<file path="config.mk">
export PLATFORM = asap7
export DESIGN_NAME = p_multicycle_control
export DESIGN_NICKNAME = d
export VERILOG_FILES = /design/src/rtl/p_mips_pkg.sv /design/src/rtl/p_mem_wait_timer.sv /design/src/rtl/p_multicycle_control.sv
export SDC_FILE = /design/constraint.sdc
export NUM_CORES = 1
export LEC_CHECK = 0
export BUFFER_PORTS_ARGS = -buffer_cell BUFx3_ASAP7_75t_R
export CAP_MARGIN = 20
export CORE_MARGIN = 1
export CORE_UTILIZATION = 51
export CORNER = TC
export CTS_BUF_LIST = BUFx8_ASAP7_75t_R BUFx16f_ASAP7_75t_R
export DETAILED_ROUTE_END_ITERATION = 6
export PLACE_DENSITY_LB_ADDON = 0.12
export RECOVER_POWER = 25
export SETUP_SLACK_MARGIN = 40.0
export SYNTH_ARGS = -nofsm -noshare
export SYNTH_HDL_FRONTEND = slang
export SYNTH_SLANG_ARGS = --single-unit
</file>
<file path="constraint.sdc">
# times in ps, capacitances in fF
create_clock -name P_clk -period 260 [get_ports P_clk]
set_clock_uncertainty 10 [all_clocks]
set_input_delay 26 -clock P_clk [delete_from_list [all_inputs] [get_ports P_clk]]
set_output_delay 26 -clock P_clk [all_outputs]
set_load 5 [all_outputs]
</file>
<file path="src/rtl/p_mips_pkg.sv">
// Shared encodings for the multi-cycle MIPS control path: opcodes,
// controller state codes and the datapath select encodings.
package p_mips_pkg;

    localparam logic [5:0] OP_R   = 6'b000000;
    localparam logic [5:0] OP_LW  = 6'b100011;
    localparam logic [5:0] OP_SW  = 6'b101011;
    localparam logic [5:0] OP_BEQ = 6'b000100;
    localparam logic [5:0] OP_J   = 6'b000010;
    localparam logic [5:0] OP_ORI = 6'b001101;

    typedef enum logic [3:0] {
        S_FETCH  = 4'd0,
        S_DECODE = 4'd1,
        S_MEMADR = 4'd2,
        S_MEMRD  = 4'd3,
        S_MEMWB  = 4'd4,
        S_MEMWR  = 4'd5,
        S_REXEC  = 4'd6,
        S_RWB    = 4'd7,
        S_BRANCH = 4'd8,
        S_JUMP   = 4'd9,
        S_OREXEC = 4'd10,
        S_ORWB   = 4'd11
    } state_t;

    localparam logic [1:0] ALUOP_ADD   = 2'b00;
    localparam logic [1:0] ALUOP_SUB   = 2'b01;
    localparam logic [1:0] ALUOP_FUNCT = 2'b10;
    localparam logic [1:0] ALUOP_OR    = 2'b11;

    localparam logic [1:0] SRCB_REG    = 2'b00;
    localparam logic [1:0] SRCB_FOUR   = 2'b01;
    localparam logic [1:0] SRCB_IMM    = 2'b10;
    localparam logic [1:0] SRCB_IMM_SH = 2'b11;

    localparam logic [1:0] PCSRC_ALU    = 2'b00;
    localparam logic [1:0] PCSRC_ALUOUT = 2'b01;
    localparam logic [1:0] PCSRC_JUMP   = 2'b10;

    // True for every opcode the controller knows how to sequence.
    function automatic logic is_known_op(input logic [5:0] op);
        return (op == OP_R)   || (op == OP_LW) || (op == OP_SW) ||
               (op == OP_BEQ) || (op == OP_J)  || (op == OP_ORI);
    endfunction

endpackage

</file>
<file path="src/rtl/p_mem_wait_timer.sv">
// Counts consecutive not-ready cycles of a memory access and flags the
// cycle on which the access has waited its full budget.
module p_mem_wait_timer #(
    parameter int TIMEOUT = 16,
    parameter int CNT_W   = 5
) (
    input  logic clk,
    input  logic srst,
    input  logic active,
    input  logic ready,
    output logic timeout
);

    localparam logic [CNT_W-1:0] LAST_WAIT = CNT_W'(TIMEOUT - 1);

    logic [CNT_W-1:0] cnt_reg;

    // A ready on the final cycle still wins, so timeout requires !ready.
    assign timeout = active && !ready && (cnt_reg == LAST_WAIT);

    // Restart from zero whenever the access ends (done, aborted or idle).
    always_ff @(posedge clk) begin
        if (srst || !active || ready || timeout) begin
            cnt_reg <= '0;
        end else begin
            cnt_reg <= cnt_reg + 1'b1;
        end
    end

endmodule

</file>
<file path="src/rtl/p_multicycle_control.sv">
// Main control FSM of the multi-cycle MIPS datapath. Sequences
// fetch/decode/execute/memory/writeback and drives datapath controls.
module p_multicycle_control
    import p_mips_pkg::*;
#(
    parameter int TIMEOUT = 16,
    parameter int CNT_W   = 5
) (
    input  logic       P_clk,
    input  logic       P_reset,
    input  logic [5:0] P_opcode,
    input  logic       P_mem_ready,
    input  logic       P_Zero,
    output logic       P_PCWrite,
    output logic       P_PCWriteCond,
    output logic       P_IorD,
    output logic       P_MemRead,
    output logic       P_MemWrite,
    output logic       P_IRWrite,
    output logic       P_MemtoReg,
    output logic       P_RegDst,
    output logic       P_RegWrite,
    output logic       P_ALUSrcA,
    output logic [1:0] P_ALUSrcB,
    output logic [1:0] P_ALUOp,
    output logic [1:0] P_PCSource,
    output logic [3:0] P_state,
    output logic       P_illegal,
    output logic       P_bus_error
);

    state_t state_reg;
    state_t state_next;
    logic   wait_active;
    logic   timeout;

    // The zero flag is combined with PCWriteCond inside the datapath.
    logic unused_zero;
    assign unused_zero = P_Zero;

    assign wait_active = (state_reg == S_FETCH) || (state_reg == S_MEMRD) ||
                         (state_reg == S_MEMWR);
    assign P_state     = state_reg;

    p_mem_wait_timer #(
        .TIMEOUT (TIMEOUT),
        .CNT_W   (CNT_W)
    ) u_wait_timer (
        .clk     (P_clk),
        .srst    (P_reset),
        .active  (wait_active),
        .ready   (P_mem_ready),
        .timeout (timeout)
    );

    // Next-state selection; unused codes fall back to FETCH.
    always_comb begin
        state_next = S_FETCH;
        case (state_reg)
            S_FETCH:  state_next = P_mem_ready ? S_DECODE : S_FETCH;
            S_DECODE: begin
                case (P_opcode)
                    OP_LW, OP_SW: state_next = S_MEMADR;
                    OP_R:         state_next = S_REXEC;
                    OP_BEQ:       state_next = S_BRANCH;
                    OP_J:         state_next = S_JUMP;
                    OP_ORI:       state_next = S_OREXEC;
                    default:      state_next = S_FETCH;
                endcase
            end
            S_MEMADR: state_next = (P_opcode == OP_LW) ? S_MEMRD : S_MEMWR;
            S_MEMRD:  state_next = P_mem_ready ? S_MEMWB :
                                   (timeout ? S_FETCH : S_MEMRD);
            S_MEMWR:  state_next = (P_mem_ready || timeout) ? S_FETCH : S_MEMWR;
            S_REXEC:  state_next = S_RWB;
            S_OREXEC: state_next = S_ORWB;
            default:  state_next = S_FETCH;
        endcase
    end

    // State register; reset abandons any access in flight.
    always_ff @(posedge P_clk) begin
        if (P_reset) begin
            state_reg <= S_FETCH;
        end else begin
            state_reg <= state_next;
        end
    end

    // Moore decode of controls; fetch writes wait for the memory, and
    // reset forces every control low.
    always_comb begin
        P_PCWrite     = 1'b0;
        P_PCWriteCond = 1'b0;
        P_IorD        = 1'b0;
        P_MemRead     = 1'b0;
        P_MemWrite    = 1'b0;
        P_IRWrite     = 1'b0;
        P_MemtoReg    = 1'b0;
        P_RegDst      = 1'b0;
        P_RegWrite    = 1'b0;
        P_ALUSrcA     = 1'b0;
        P_ALUSrcB     = SRCB_REG;
        P_ALUOp       = ALUOP_ADD;
        P_PCSource    = PCSRC_ALU;
        P_illegal     = 1'b0;
        P_bus_error   = timeout;
        case (state_reg)
            S_FETCH: begin
                P_MemRead = 1'b1;
                P_ALUSrcB = SRCB_FOUR;
                P_IRWrite = P_mem_ready;
                P_PCWrite = P_mem_ready;
            end
            S_DECODE: begin
                P_ALUSrcB = SRCB_IMM_SH;
                P_illegal = !is_known_op(P_opcode);
            end
            S_MEMADR: begin
                P_ALUSrcA = 1'b1;
                P_ALUSrcB = SRCB_IMM;
            end
            S_MEMRD: begin
                P_MemRead = 1'b1;
                P_IorD    = 1'b1;
            end
            S_MEMWB: begin
                P_RegWrite = 1'b1;
                P_MemtoReg = 1'b1;
            end
            S_MEMWR: begin
                P_MemWrite = 1'b1;
                P_IorD     = 1'b1;
            end
            S_REXEC: begin
                P_ALUSrcA = 1'b1;
                P_ALUOp   = ALUOP_FUNCT;
            end
            S_RWB: begin
                P_RegWrite = 1'b1;
                P_RegDst   = 1'b1;
            end
            S_BRANCH: begin
                P_ALUSrcA     = 1'b1;
                P_ALUOp       = ALUOP_SUB;
                P_PCWriteCond = 1'b1;
                P_PCSource    = PCSRC_ALUOUT;
            end
            S_JUMP: begin
                P_PCWrite  = 1'b1;
                P_PCSource = PCSRC_JUMP;
            end
            S_OREXEC: begin
                P_ALUSrcA = 1'b1;
                P_ALUSrcB = SRCB_IMM;
                P_ALUOp   = ALUOP_OR;
            end
            S_ORWB: begin
                P_RegWrite = 1'b1;
            end
            default: begin
                P_bus_error = 1'b0;
            end
        endcase
        if (P_reset) begin
            P_PCWrite     = 1'b0;
            P_PCWriteCond = 1'b0;
            P_IorD        = 1'b0;
            P_MemRead     = 1'b0;
            P_MemWrite    = 1'b0;
            P_IRWrite     = 1'b0;
            P_MemtoReg    = 1'b0;
            P_RegDst      = 1'b0;
            P_RegWrite    = 1'b0;
            P_ALUSrcA     = 1'b0;
            P_ALUSrcB     = 2'b00;
            P_ALUOp       = 2'b00;
            P_PCSource    = 2'b00;
            P_illegal     = 1'b0;
            P_bus_error   = 1'b0;
        end
    end

endmodule

</file>
==> key figures, run 1 <==
Status
  • Status: finished with violations
  • Violated checks: setup timing

Route
  • Vias per cell: 6.47
  • M3 wire len: 192 um
  • M2 WL: 118 um
  • Initial DRC count: 6
  • WL final: 357 um
  • Via count: 1301
  • Antenna Nets Post-Route: 0
  • Routed WL per cell: 1.78 um
  • Pre-antenna DRT Iters: 4
  • WL M4: 35 um
  • DRC violations left: 0

STA
  • Hold_ws: 11.7 ps
  • RSZ-0062 raised after global routing: true
  • Slew Viols, Final: 0
  • Fin crit share: 107%
  • Final Setup Violations: 12
  • Final hold violation count: 0
  • Fmax: 3.58 GHz
  • Min Tclk post-route: 279 ps
  • Slew @ Worst Pin: 48.4 ps
  • Final worst setup slack: -19.3 ps
  • Relative slew margins: 84.9%

Synthesis
  • Syn nets: 119
  • Synthesized area per cell: 0.119 um^2
  • Yosys reg bits: 9
  • Fraction of synthesized cell area in xor and xnor cells: 5.17%
  • Syn Std Cell Area: 13.0 um^2
  • Fraction of the mapped netlist area in adder cells: 0%
  • Largest family of logic cells by synthesized area: simple AND/OR/NAND/NOR gates
  • Seq/Total Area, Yosys: 20.2%
  • Ys Warns: 1
  • Cell variety after synth: 36
  • Post-synthesis compound-gate area fraction: 20.9%
  • Simple-gate area share of the yosys netlist: 42.8%
  • Mapped Cells: 109

Min path
  • HP Class: in -> reg

Critical path
  • Critical path peak fanout: 4
  • Worst Setup End Kind: output pin
  • Critical path, cell by cell: AND2x4 > OR3x1 > AOI21x1 > OA211x2 > BUFx6f
  • CP arrival: 243 ps
  • Slowest CP cell: DFFHQNx2
  • Setup Crit Path Kind: reg -> out
  • Max incr delay on CP: 75 ps
  • Critical Path RT: 224 ps
  • Critical Path Source Type: register

Power
  • Pwr Density: 6610 nW/um^2
  • P_int: 103 uW
  • Sequential power share: 31.3%
  • Switching share of power: 26.0%
  • Clk pwr share: 40.4%
  • Comb pwr share: 28.3%
  • Switching pwr: 36.2 uW
  • Lkg Pwr: 27.9 nW
  • Max IR drop VDD: 6.55 mV
  • Pwr Total: 139 uW

Place
  • Detailed-placement wirelength estimate: 228 um
  • GPL Wtd Cong: 0.483
  • IO buf count: 30
  • DP Cell Count: 174

Floorplanning
  • Die width: 7.04 um
  • Standard-cell rows: 18
  • Die Ht: 7.04 um
  • Initial Util: 53.7%
  • I/O pin cnt: 32
  • Die ar.: 49.6 um^2
  • Core Area: 24.1 um^2

CTS
  • CTS buffer count: 3
  • Clock sink count: 9
  • Clk root buf: BUFx8
  • Clock latency on the worst-skew pair: 42 ps
  • CTS tree: built
  • Clk slew on worst S/H paths: 11 ps
  • CTS H-Tree Depth: 1
  • Max Root-Sink Buffers: 2

Cells and area
  • Layout Utilization: 87.3%
  • Max reg flops: 5
  • Layout area overhead: 62.5%
  • Nets@finish: 176
  • Share of post-route cells with drive strength above 1: 63.6%
  • Ant. Diodes: 0
  • Cell Count, Final, Fillers Out: 201
  • Filler cells: 96

GRT
  • First-pass GRT wire length: 554 um
  • Number of global-route vias before repair: 1256
  • Largest net degree at the start of global routing: 15
  • Total gr overflow: 0
  • All-Layer GR Usage: 8.52%

Flow run
  • Max-Cap Viols: 0
-- synthesized netlist by cell type --
cell type   n  share of area [%]
OR3x1      12                8.1
DFFHQNx1    9                 20
AND5x1      2                1.8
BUFx2       2                1.1
OR4x1       4                3.1
AOI21x1     3                2.7
XNOR2x1     2                2.7
INVx3       1               0.56
AO32x1      1               0.90
BUFx3       3                2.0
INVx2       1               0.45
AND3x1      7                4.7
NAND3x1     1                1.2
OA211x2     5                4.5
NAND2x1     5                3.4
AND4x2      1               0.90
AND4x1      2                1.6
OR2x2       2                1.3
OAI21x1     4                3.6
OR5x1       2                1.8
AND3x2      3                2.4
OA21x2      2                1.6
XOR2x2      2                2.5
AOI221x1    1                1.6
AND3x4      1                1.6
INVx1       4                1.3
NAND2x2     1                1.1
AND2x4      1                1.1
INVx4       3                2.0
OR5x2       1                1.0
BUFx6f      3                3.4
AO21x1      5                3.4
AND2x2      6                4.0
AOI211x1    2                2.7
OR4x2       1               0.90
NOR2x1      4                2.7
-- worst paths after layout --
path | from | to | slack, ps | cells past startpoint
worst max-delay path | P_state[1] | P_bus_error | -19 | 5
worst min-delay path | P_reset | P_state[0] | 12 | 3
worst max register to register | P_state[3] | P_state[0] | -3 | 8
worst min register to register | u_wait_timer.cnt_reg[4] | u_wait_timer.cnt_reg[4] | 53 | 2
-- placed cells by master (no fill, tap or decap), drive strengths merged, types with 2 or more instances in the layout --
| master | netlist | final |
|---|---|---|
| AND4 | 3 | 3 |
| OR2 | 2 | 2 |
| OR4 | 5 | 5 |
| AND5 | 2 | 2 |
| INV | 9 | 10 |
| OA211 | 5 | 5 |
| OAI21 | 4 | 4 |
| AOI21 | 3 | 3 |
| NAND2 | 6 | 6 |
| BUF | 8 | 63 |
| XNOR2 | 2 | 2 |
| NOR2 | 4 | 4 |
| OR5 | 3 | 3 |
| AO21 | 5 | 5 |
| OR3 | 12 | 12 |
| DFFHQN | 9 | 9 |
| OA21 | 2 | 2 |
| AND2 | 7 | 7 |
| AOI211 | 2 | 2 |
| XOR2 | 2 | 2 |
| AND3 | 11 | 11 |
-- cell families (layout without fill, tap and decap cells) --
group,Yosys count,after routing
and+or+nand+nor,56,56
AOI/OAI and AO/OA,23,23
buffers and inverters,17,73
DFF,9,9
xor gates and xnor gates,4,4
-- worst max-delay path: cells and delay by family, from the launching register on --
family	cells	cell delay (ps)
compound gates	2	44
buf+inv	1	19
flops	1	75
simple gates	2	61
-- layer usage --
layer	track usage, %	vias up	part of all wire [%]
M7	0	-	0
M6	0	0	0
M5	2.65	0	3.1
M4	3.17	17	9.8
M3	19.1	82	54
M2	16.2	695	33
M1	-	507	-
-- power by group through the flow --
stage | combinational [mW] | sequential [mW] | clock (mW)
finish | 0.0395 | 0.0436 | 0.0563
detailed placement | 0.0309 | 0.0445 | 0
CTS | 0.0372 | 0.0436 | 0.0564
global route | 0.0406 | 0.0436 | 0.0578
floorplan | 0.0196 | 0.0450 | 0
global placement | 0.0306 | 0.0445 | 0
-- metrics by stage --
step / TNS [ps] / cell area [um^2] / setup WS, ps
final: -128 / 21.1 / -19.3
after floorplan: 0 / 13.7 / 12.4
after global routing: -183 / 21.1 / -23.9
after CTS: -96.7 / 20.4 / -15.9
after global placement: 0 / 17.0 / 19.4
after detailed placement: 0 / 17.0 / 19.2
-- what timing repair did --
item,4_1_cts,5_1_grt
hold buffers,1,0
setup buffers,19,3
pin swaps,12,5
endpoints found under the setup margin,26,28
gates resized for setup,34,8
hold endpoints to repair,1,0
-- area by class of cell --
class                           instances  area [um^2]  area share, %
Sequential cell                         9         2.67           12.7
Inverter                                9        0.612           2.90
Tap cell                               36         1.05           4.98
Multi-Input combinational cell         83         9.45           44.8
Clock inverter                          1       0.0583          0.277
Timing Repair Buffer                   60         6.72           31.9
Clock buffer                            3        0.525           2.49
Note: power is estimated with default switching activity, not from simulation.
==> inputs of run 2 (changes only) <==
--- a/config.mk
+++ b/config.mk
@@ -14,7 +14,6 @@
 export DETAILED_ROUTE_END_ITERATION = 6
 export PLACE_DENSITY_LB_ADDON = 0.12
 export RECOVER_POWER = 25
-export SETUP_SLACK_MARGIN = 40.0
 export SYNTH_ARGS = -nofsm -noshare
 export SYNTH_HDL_FRONTEND = slang
 export SYNTH_SLANG_ARGS = --single-unit
==> run 2 against run 1 <==
Against the previous run: the flow still finishes with violations (setup timing); via count down 1.8%; worst hold slack better by 3.5 ps; clock power down 2%; combinational power down 14%; critical path type unchanged.
==> key figures, run 2 (synthesis gave the netlist of run 1 again) <==
Status
  • Status: finished with violations
  • Violated checks: setup timing

Route
  • Initial DRC count: 9 (+3)
  • WL M4: 35 um (unchanged)
  • Antenna Nets Post-Route: 0 (unchanged)
  • Via count: 1278 (-1.8%)
  • M2 WL: 109 um (-7.6%)
  • WL final: 315 um (-12%)
  • Routed WL per cell: 1.62 um (-9.0%)
  • Vias per cell: 6.55 (+1.3%)
  • Pre-antenna DRT Iters: 2 (-2)
  • M3 wire len: 154 um (-20%)
  • DRC violations left: 0 (unchanged)

Place
  • GPL Wtd Cong: 0.499 (+3.5%)
  • IO buf count: 30 (unchanged)
  • DP Area: 16.6 um^2 (-2.1%)
  • Detailed-placement wirelength estimate: 229 um (+0.44%)

STA
  • Slew Viols, Final: 0 (unchanged)
  • Fin crit share: 106% (-1.7 points)
  • RSZ-0062 raised after global routing: true
  • Fmax: 3.64 GHz (+1.6%)
  • Min Tclk post-route: 275 ps (-4.40 ps)
  • Slew @ Worst Pin: 55.1 ps (+6.72 ps)
  • Final Setup Violations: 12 (unchanged)
  • Final worst setup slack: -14.9 ps (+4.40 ps)
  • Setup tns final: -95.4 ps (+32.3 ps)
  • Hold_ws: 15.2 ps (+3.55 ps)
  • Relative slew margins: 82.8% (-2.1 points)
  • Final hold violation count: 0 (unchanged)

Critical path
  • Max incr delay on CP: 54 ps (-21 ps)
  • Worst R2R Path Depth: 8 (unchanged)
  • Slowest CP cell: DFFHQNx1
  • Critical path peak fanout: 4 (unchanged)
  • RR Startpoint: P_state[1]
  • Critical Path RT: 224 ps (about the same)
  • RR Endpoint: P_state[1]
  • Critical path, cell by cell: BUFx3 > AND3x2 > AND4x2 > OR2x2 > BUFx6f
  • Top delay family on crit path: simple AND/OR/NAND/NOR gates
  • Critical Path Source Type: register
  • CP arrival: 239 ps (-4 ps)
  • R2r setup slk: 8 ps (+10 ps)
  • Worst Setup End Kind: output pin
  • WP buf/inv: 2 (+1)
  • Setup Crit Path Kind: reg -> out

Cells and area
  • Ant. Diodes: 0 (unchanged)
  • Sequential cell area: 2.65 um^2 (-0.55%)
  • Commonest non-fill, non-tap cell in the layout: BUFx3
  • Layout area overhead: 47.2%
  • Cell area after layout: 19.1 um^2 (-9.4%)
  • Max reg flops: 5 (unchanged)
  • Filler cells: 121 (+26%)
  • Most frequent cells in the layout: BUFx3 (43), OR3x1 (12), BUFx6f (8), DFFHQNx1 (7), AND3x1 (6)
  • Share of post-route cells with drive strength above 1: 57.9% (-5.8 points)
  • Nets@finish: 170 (-3.4%)
  • Multi-input logic area: 9.07 um^2 (-4.0%)

Floorplanning
  • I/O pin cnt: 32 (unchanged)
  • Core Area: 24.1 um^2 (unchanged)
  • Die Ht: 7.04 um (unchanged)
  • Initial Util: 53.7% (unchanged)
  • Die ar.: 49.6 um^2 (unchanged)
  • Die width: 7.04 um (unchanged)
  • Standard-cell rows: 18 (unchanged)

CTS
  • Clock latency on the worst-skew pair: 42 ps (about the same)
  • Clock sink count: 9 (unchanged)
  • CTS buffer count: 3 (unchanged)
  • Max Root-Sink Buffers: 2 (unchanged)
  • Clk slew on worst S/H paths: 11 ps (about the same)
  • CTS H-Tree Depth: 1 (unchanged)
  • CTS tree: built
  • Clk root buf: BUFx8

Min path
  • HP Start: P_reset
  • Worst hold path stage count: 3 (unchanged)
  • Hold Path Sink: P_state[0]
  • HP Class: in -> reg

Power
  • Pwr Total: 132 uW (-5.0%)
  • Pwr Density: 6940 nW/um^2 (+4.9%)
  • Lkg Pwr: 23.3 nW (-17%)
  • Max IR drop VDD: 6.11 mV (-6.8%)

GRT
  • First-pass GRT wire length: 523 um (-5.6%)
  • Number of global-route vias before repair: 1230 (-2.1%)
  • All-Layer GR Usage: 8.08% (-0.44 points)
  • Largest net degree at the start of global routing: 13 (-2)
  • Total gr overflow: 0 (unchanged)

Flow run
  • Max-Cap Viols: 0 (unchanged)
[run 2: cell count changes in the layout (fill, tap and decap cells not counted), sizes merged]
cell,delta
BUF,-6
[run 2: worst max-delay path by stage]
stage,from,to,slack [ps],cells past startpoint
5_1_grt,P_state[1],P_bus_error,-20,6
3_3_place_gp,P_state[0],P_bus_error,18,6
4_1_cts,P_state[1],P_bus_error,-14,6
2_1_floorplan,P_state[0],P_bus_error,9,5
6_report,P_state[2],P_PCWrite,-15,5
3_5_place_dp,P_state[0],P_bus_error,14,6
[run 2: area by class of cell]
type,count,share of cell area [%]
Multi-Input combinational cell,83,47.5
Timing Repair Buffer,54,27.2
Sequential cell,9,13.9
Tap cell,36,5.50
Inverter,9,2.98
Clock buffer,3,2.75
Clock inverter,1,0.229
[run 2: per-layer routing]
| layer | global-route usage [%] | share of wire (%) | vias up |
|---|---|---|---|
| M1 | - | - | 496 |
| M2 | 17.3 | 35 | 653 |
| M3 | 16.2 | 49 | 107 |
| M4 | 2.42 | 11 | 22 |
| M5 | 3.50 | 4.8 | 0 |
| M6 | 0 | 0 | 0 |
| M7 | 0 | 0 | - |
[run 2: where the power goes]
part,internal [mW],switching [mW]
sequential,0.0426,0.000958
combinational,0.0166,0.0173
clock,0.0396,0.0155
[run 2: metrics by stage]
| step | util [%] | setup slack, ps | instances |
|---|---|---|---|
| floorplan | - | 9.33 | 109 |
| global placement | 68.8 | 17.5 | 176 |
| detailed placement | 68.8 | 14.5 | 176 |
| CTS | 77.8 | -14.0 | 193 |
| global route | 79.1 | -19.7 | 195 |
| finish | 79.1 | -14.9 | 195 |
[run 2: what timing repair did]
action | CTS | global route
hold buffers | 1 | 0
gates resized for setup | 13 | 6
endpoints found under the hold margin | 1 | 0
endpoints found under the setup margin | 13 | 15
setup buffers | 12 | 2
pin swaps | 7 | 2
gates cloned | 0 | 0
[run 2: worst min-delay path: stages]
cell	delay, ps
BUFx2	13
BUFx3	22
AOI221x1	15
==> inputs of run 3 (changes only) <==
--- a/config.mk
+++ b/config.mk
@@ -12,6 +12,7 @@
 export CORNER = TC
 export CTS_BUF_LIST = BUFx8_ASAP7_75t_R BUFx16f_ASAP7_75t_R
 export DETAILED_ROUTE_END_ITERATION = 6
+export GPL_TIMING_DRIVEN = 0
 export PLACE_DENSITY_LB_ADDON = 0.12
 export RECOVER_POWER = 25
 export SYNTH_ARGS = -nofsm -noshare
==> run 3 against run 2 <==
Against the previous run: the run still ends with setup timing unresolved; cell count up 5.1%; sequential cell count unchanged; via count up 7.1%; final area up 11%; routed wire length up 20%; critical path depth up 1; power up 3.9%; sequential power up 2%; maximum frequency down 3.8%; combinational power up 13%; register-to-register slack worse by 9 ps; largest cell class unchanged; largest power group unchanged.
==> key figures, run 3 (synthesis gave the netlist of run 1 again) <==
Status
  • Status: finished with violations
  • Violated checks: setup timing

Route
  • Antenna Nets Post-Route: 0 (unchanged)
  • Pre-antenna DRT Iters: 2 (unchanged)
  • WL final: 377 um (+20%)
  • Routed WL per cell: 1.84 um (+14%)
  • Via count: 1369 (+7.1%)
  • Initial DRC count: 40 (+31)
  • DRC violations left: 0 (unchanged)
  • Vias per cell: 6.68 (+1.9%)

Power
  • P_int: 102 uW (+3.6%)
  • Clk pwr share: 40.0% (-1.6 points)
  • Pwr Total: 138 uW (+3.9%)
  • Switching pwr: 35.3 uW (+4.7%)
  • Pwr Density: 6510 nW/um^2 (-6.1%)
  • Sequential power share: 32.1% (-0.8 points)
  • Comb pwr share: 27.9% (+2.3 points)
  • Switching share of power: 25.6% (+0.21 points)
  • Lkg Pwr: 28.0 nW (+20%)
  • Max IR drop VDD: 6.93 mV (+14%)

Critical path
  • Worst Setup End Kind: output pin
  • Setup Crit Path Kind: reg -> out
  • R2r setup slk: -0.9 ps (-9 ps)
  • CP arrival: 250 ps (+11 ps)
  • RR Endpoint: P_state[0]
  • Worst R2R Path Depth: 7 (-1)
  • Critical Path RT: 224 ps (about the same)
  • RR Startpoint: P_state[0]
  • Critical path peak fanout: 5 (+1)
  • Critical Path Source Type: register

Place
  • Pre-CTS setup slack: -10.6 ps (-25.0 ps)
  • Detailed-placement wirelength estimate: 226 um (-1.3%)
  • IO buf count: 29 (-3.3%)
  • GPL Wtd Cong: 0.498 (-0.22%)

CTS
  • Max Root-Sink Buffers: 2 (unchanged)
  • Clock latency on the worst-skew pair: 42 ps (about the same)
  • CTS H-Tree Depth: 1 (unchanged)
  • Clock sink count: 9 (unchanged)
  • CTS tree: built
  • CTS buffer count: 3 (unchanged)
  • Clk root buf: BUFx8
  • Clk slew on worst S/H paths: 11 ps (about the same)

Cells and area
  • Layout Utilization: 87.6% (+8.5 points)
  • Nets@finish: 180 (+5.9%)
  • Ant. Diodes: 0 (unchanged)
  • Max reg flops: 5 (unchanged)
  • Share of post-route cells with drive strength above 1: 60.4% (+2.5 points)
  • Layout area overhead: 62.9%
  • Most frequent cells in the layout: BUFx3 (43), BUFx6f (14), OR3x1 (12), DFFHQNx1 (7), AND3x1 (6)
  • Commonest non-fill, non-tap cell in the layout: BUFx3

Min path
  • Hold Path Sink: P_state[1]
  • Worst hold path stage count: 3 (unchanged)
  • HP Start: P_reset
  • HP Class: in -> reg

STA
  • Final Setup Violations: 12 (unchanged)
  • RSZ-0062 raised after global routing: true
  • Min Tclk post-route: 286 ps (+10.8 ps)
  • Fin crit share: 110% (+4.2 points)
  • Final hold violation count: 0 (unchanged)
  • Setup tns final: -132 ps (-36.7 ps)
  • Relative slew margins: 83.8% (+0.98 points)
  • Hold_ws: 13.5 ps (-1.68 ps)
  • Fmax: 3.50 GHz (-3.8%)
  • Slew @ Worst Pin: 51.9 ps (-3.14 ps)
  • Slew Viols, Final: 0 (unchanged)
  • Final worst setup slack: -25.7 ps (-10.8 ps)

Floorplanning
  • Die width: 7.04 um (unchanged)
  • Core Area: 24.1 um^2 (unchanged)
  • Initial Util: 53.7% (unchanged)
  • I/O pin cnt: 32 (unchanged)
  • Die Ht: 7.04 um (unchanged)
  • Standard-cell rows: 18 (unchanged)
  • Die ar.: 49.6 um^2 (unchanged)

Flow run
  • Max-Cap Viols: 0 (unchanged)

GRT
  • Largest net degree at the start of global routing: 11 (-2)
  • First-pass GRT wire length: 554 um (+5.9%)
  • All-Layer GR Usage: 8.64% (+0.56 points)
  • Total gr overflow: 0 (unchanged)
  • Number of global-route vias before repair: 1241 (+0.89%)
-- run 3: changes by cell type in the layout (fill, tap and decap cells not counted) --
cell / previous run / this run
BUFx12f: 0 / 3
NAND2x1: 4 / 5
AND2x2: 5 / 4
INVx5: 0 / 1
AND5x1: 2 / 1
NAND2x2: 2 / 1
AND2x4: 2 / 3
INVx3: 1 / 0
BUFx2: 2 / 3
AND3x4: 1 / 2
BUFx6f: 8 / 14
AND5x2: 0 / 1
AND3x2: 4 / 3
-- run 3: worst max-delay path: stages (launching register included) --
cell and delay [ps]:
DFFHQNx2 73, INVx4 13, AND2x4 23, OR3x1 32, AOI21x1 15, OA211x2 30
BUFx6f 19
-- run 3: worst max path at each step --
stage | depth (start not counted) | slack [ps] | startpoint | endpoint
after detailed placement | 6 | -11 | P_state[0] | P_bus_error
after global routing | 6 | -30 | P_state[1] | P_bus_error
after global placement | 6 | -8 | P_state[0] | P_bus_error
after floorplan | 5 | 9 | P_state[0] | P_bus_error
after CTS | 5 | -22 | P_state[0] | P_bus_error
final | 6 | -26 | P_state[1] | P_bus_error
-- run 3: repair_timing --
| item | 4_1_cts | 5_1_grt |
|---|---|---|
| pin swaps | 13 | 13 |
| hold buffers | 1 | 0 |
| gates resized for setup | 26 | 9 |
| setup buffers | 19 | 7 |
| endpoints found under the hold margin | 1 | 0 |
| gates cloned | 1 | 0 |
| setup endpoints to repair | 12 | 14 |
-- run 3: layout make-up --
type	instances	area (um^2)
multi-input cells	83	9.35
repair buffers	57	5.85
fillers	91	3.00
flip-flops and latches	9	2.65
plain buffers	7	1.08
well taps	36	1.05
inverters	9	0.598
clock buffers	3	0.525
clock inverters	1	0.0437
-- run 3: power groups by stage --
stage	registers (mW)	clock network, mW	logic (mW)
6_report	0.0442	0.0550	0.0384
5_1_grt	0.0443	0.0571	0.0394
4_1_cts	0.0442	0.0549	0.0346
3_5_place_dp	0.0452	0	0.0283
3_3_place_gp	0.0451	0	0.0282
2_1_floorplan	0.0449	0	0.0188
-- run 3: through the flow --
stage | std cells | cell area [um^2]
6_report | 205 | 21.1
3_3_place_gp | 174 | 16.6
4_1_cts | 198 | 20.1
5_1_grt | 205 | 21.1
2_1_floorplan | 109 | 13.0
3_5_place_dp | 174 | 16.6
-- run 3: layer usage --
metal / global-route usage (%) / routed length [um] / share of wire, % / up-vias
M7: 0 / 0 / 0 / -
M6: 0 / 0 / 0 / 0
M5: 3.16 / 15 / 4.0 / 0
M4: 2.59 / 40 / 11 / 20
M3: 18.8 / 190 / 50 / 115
M2: 17.3 / 131 / 35 / 718
M1: - / - / - / 516
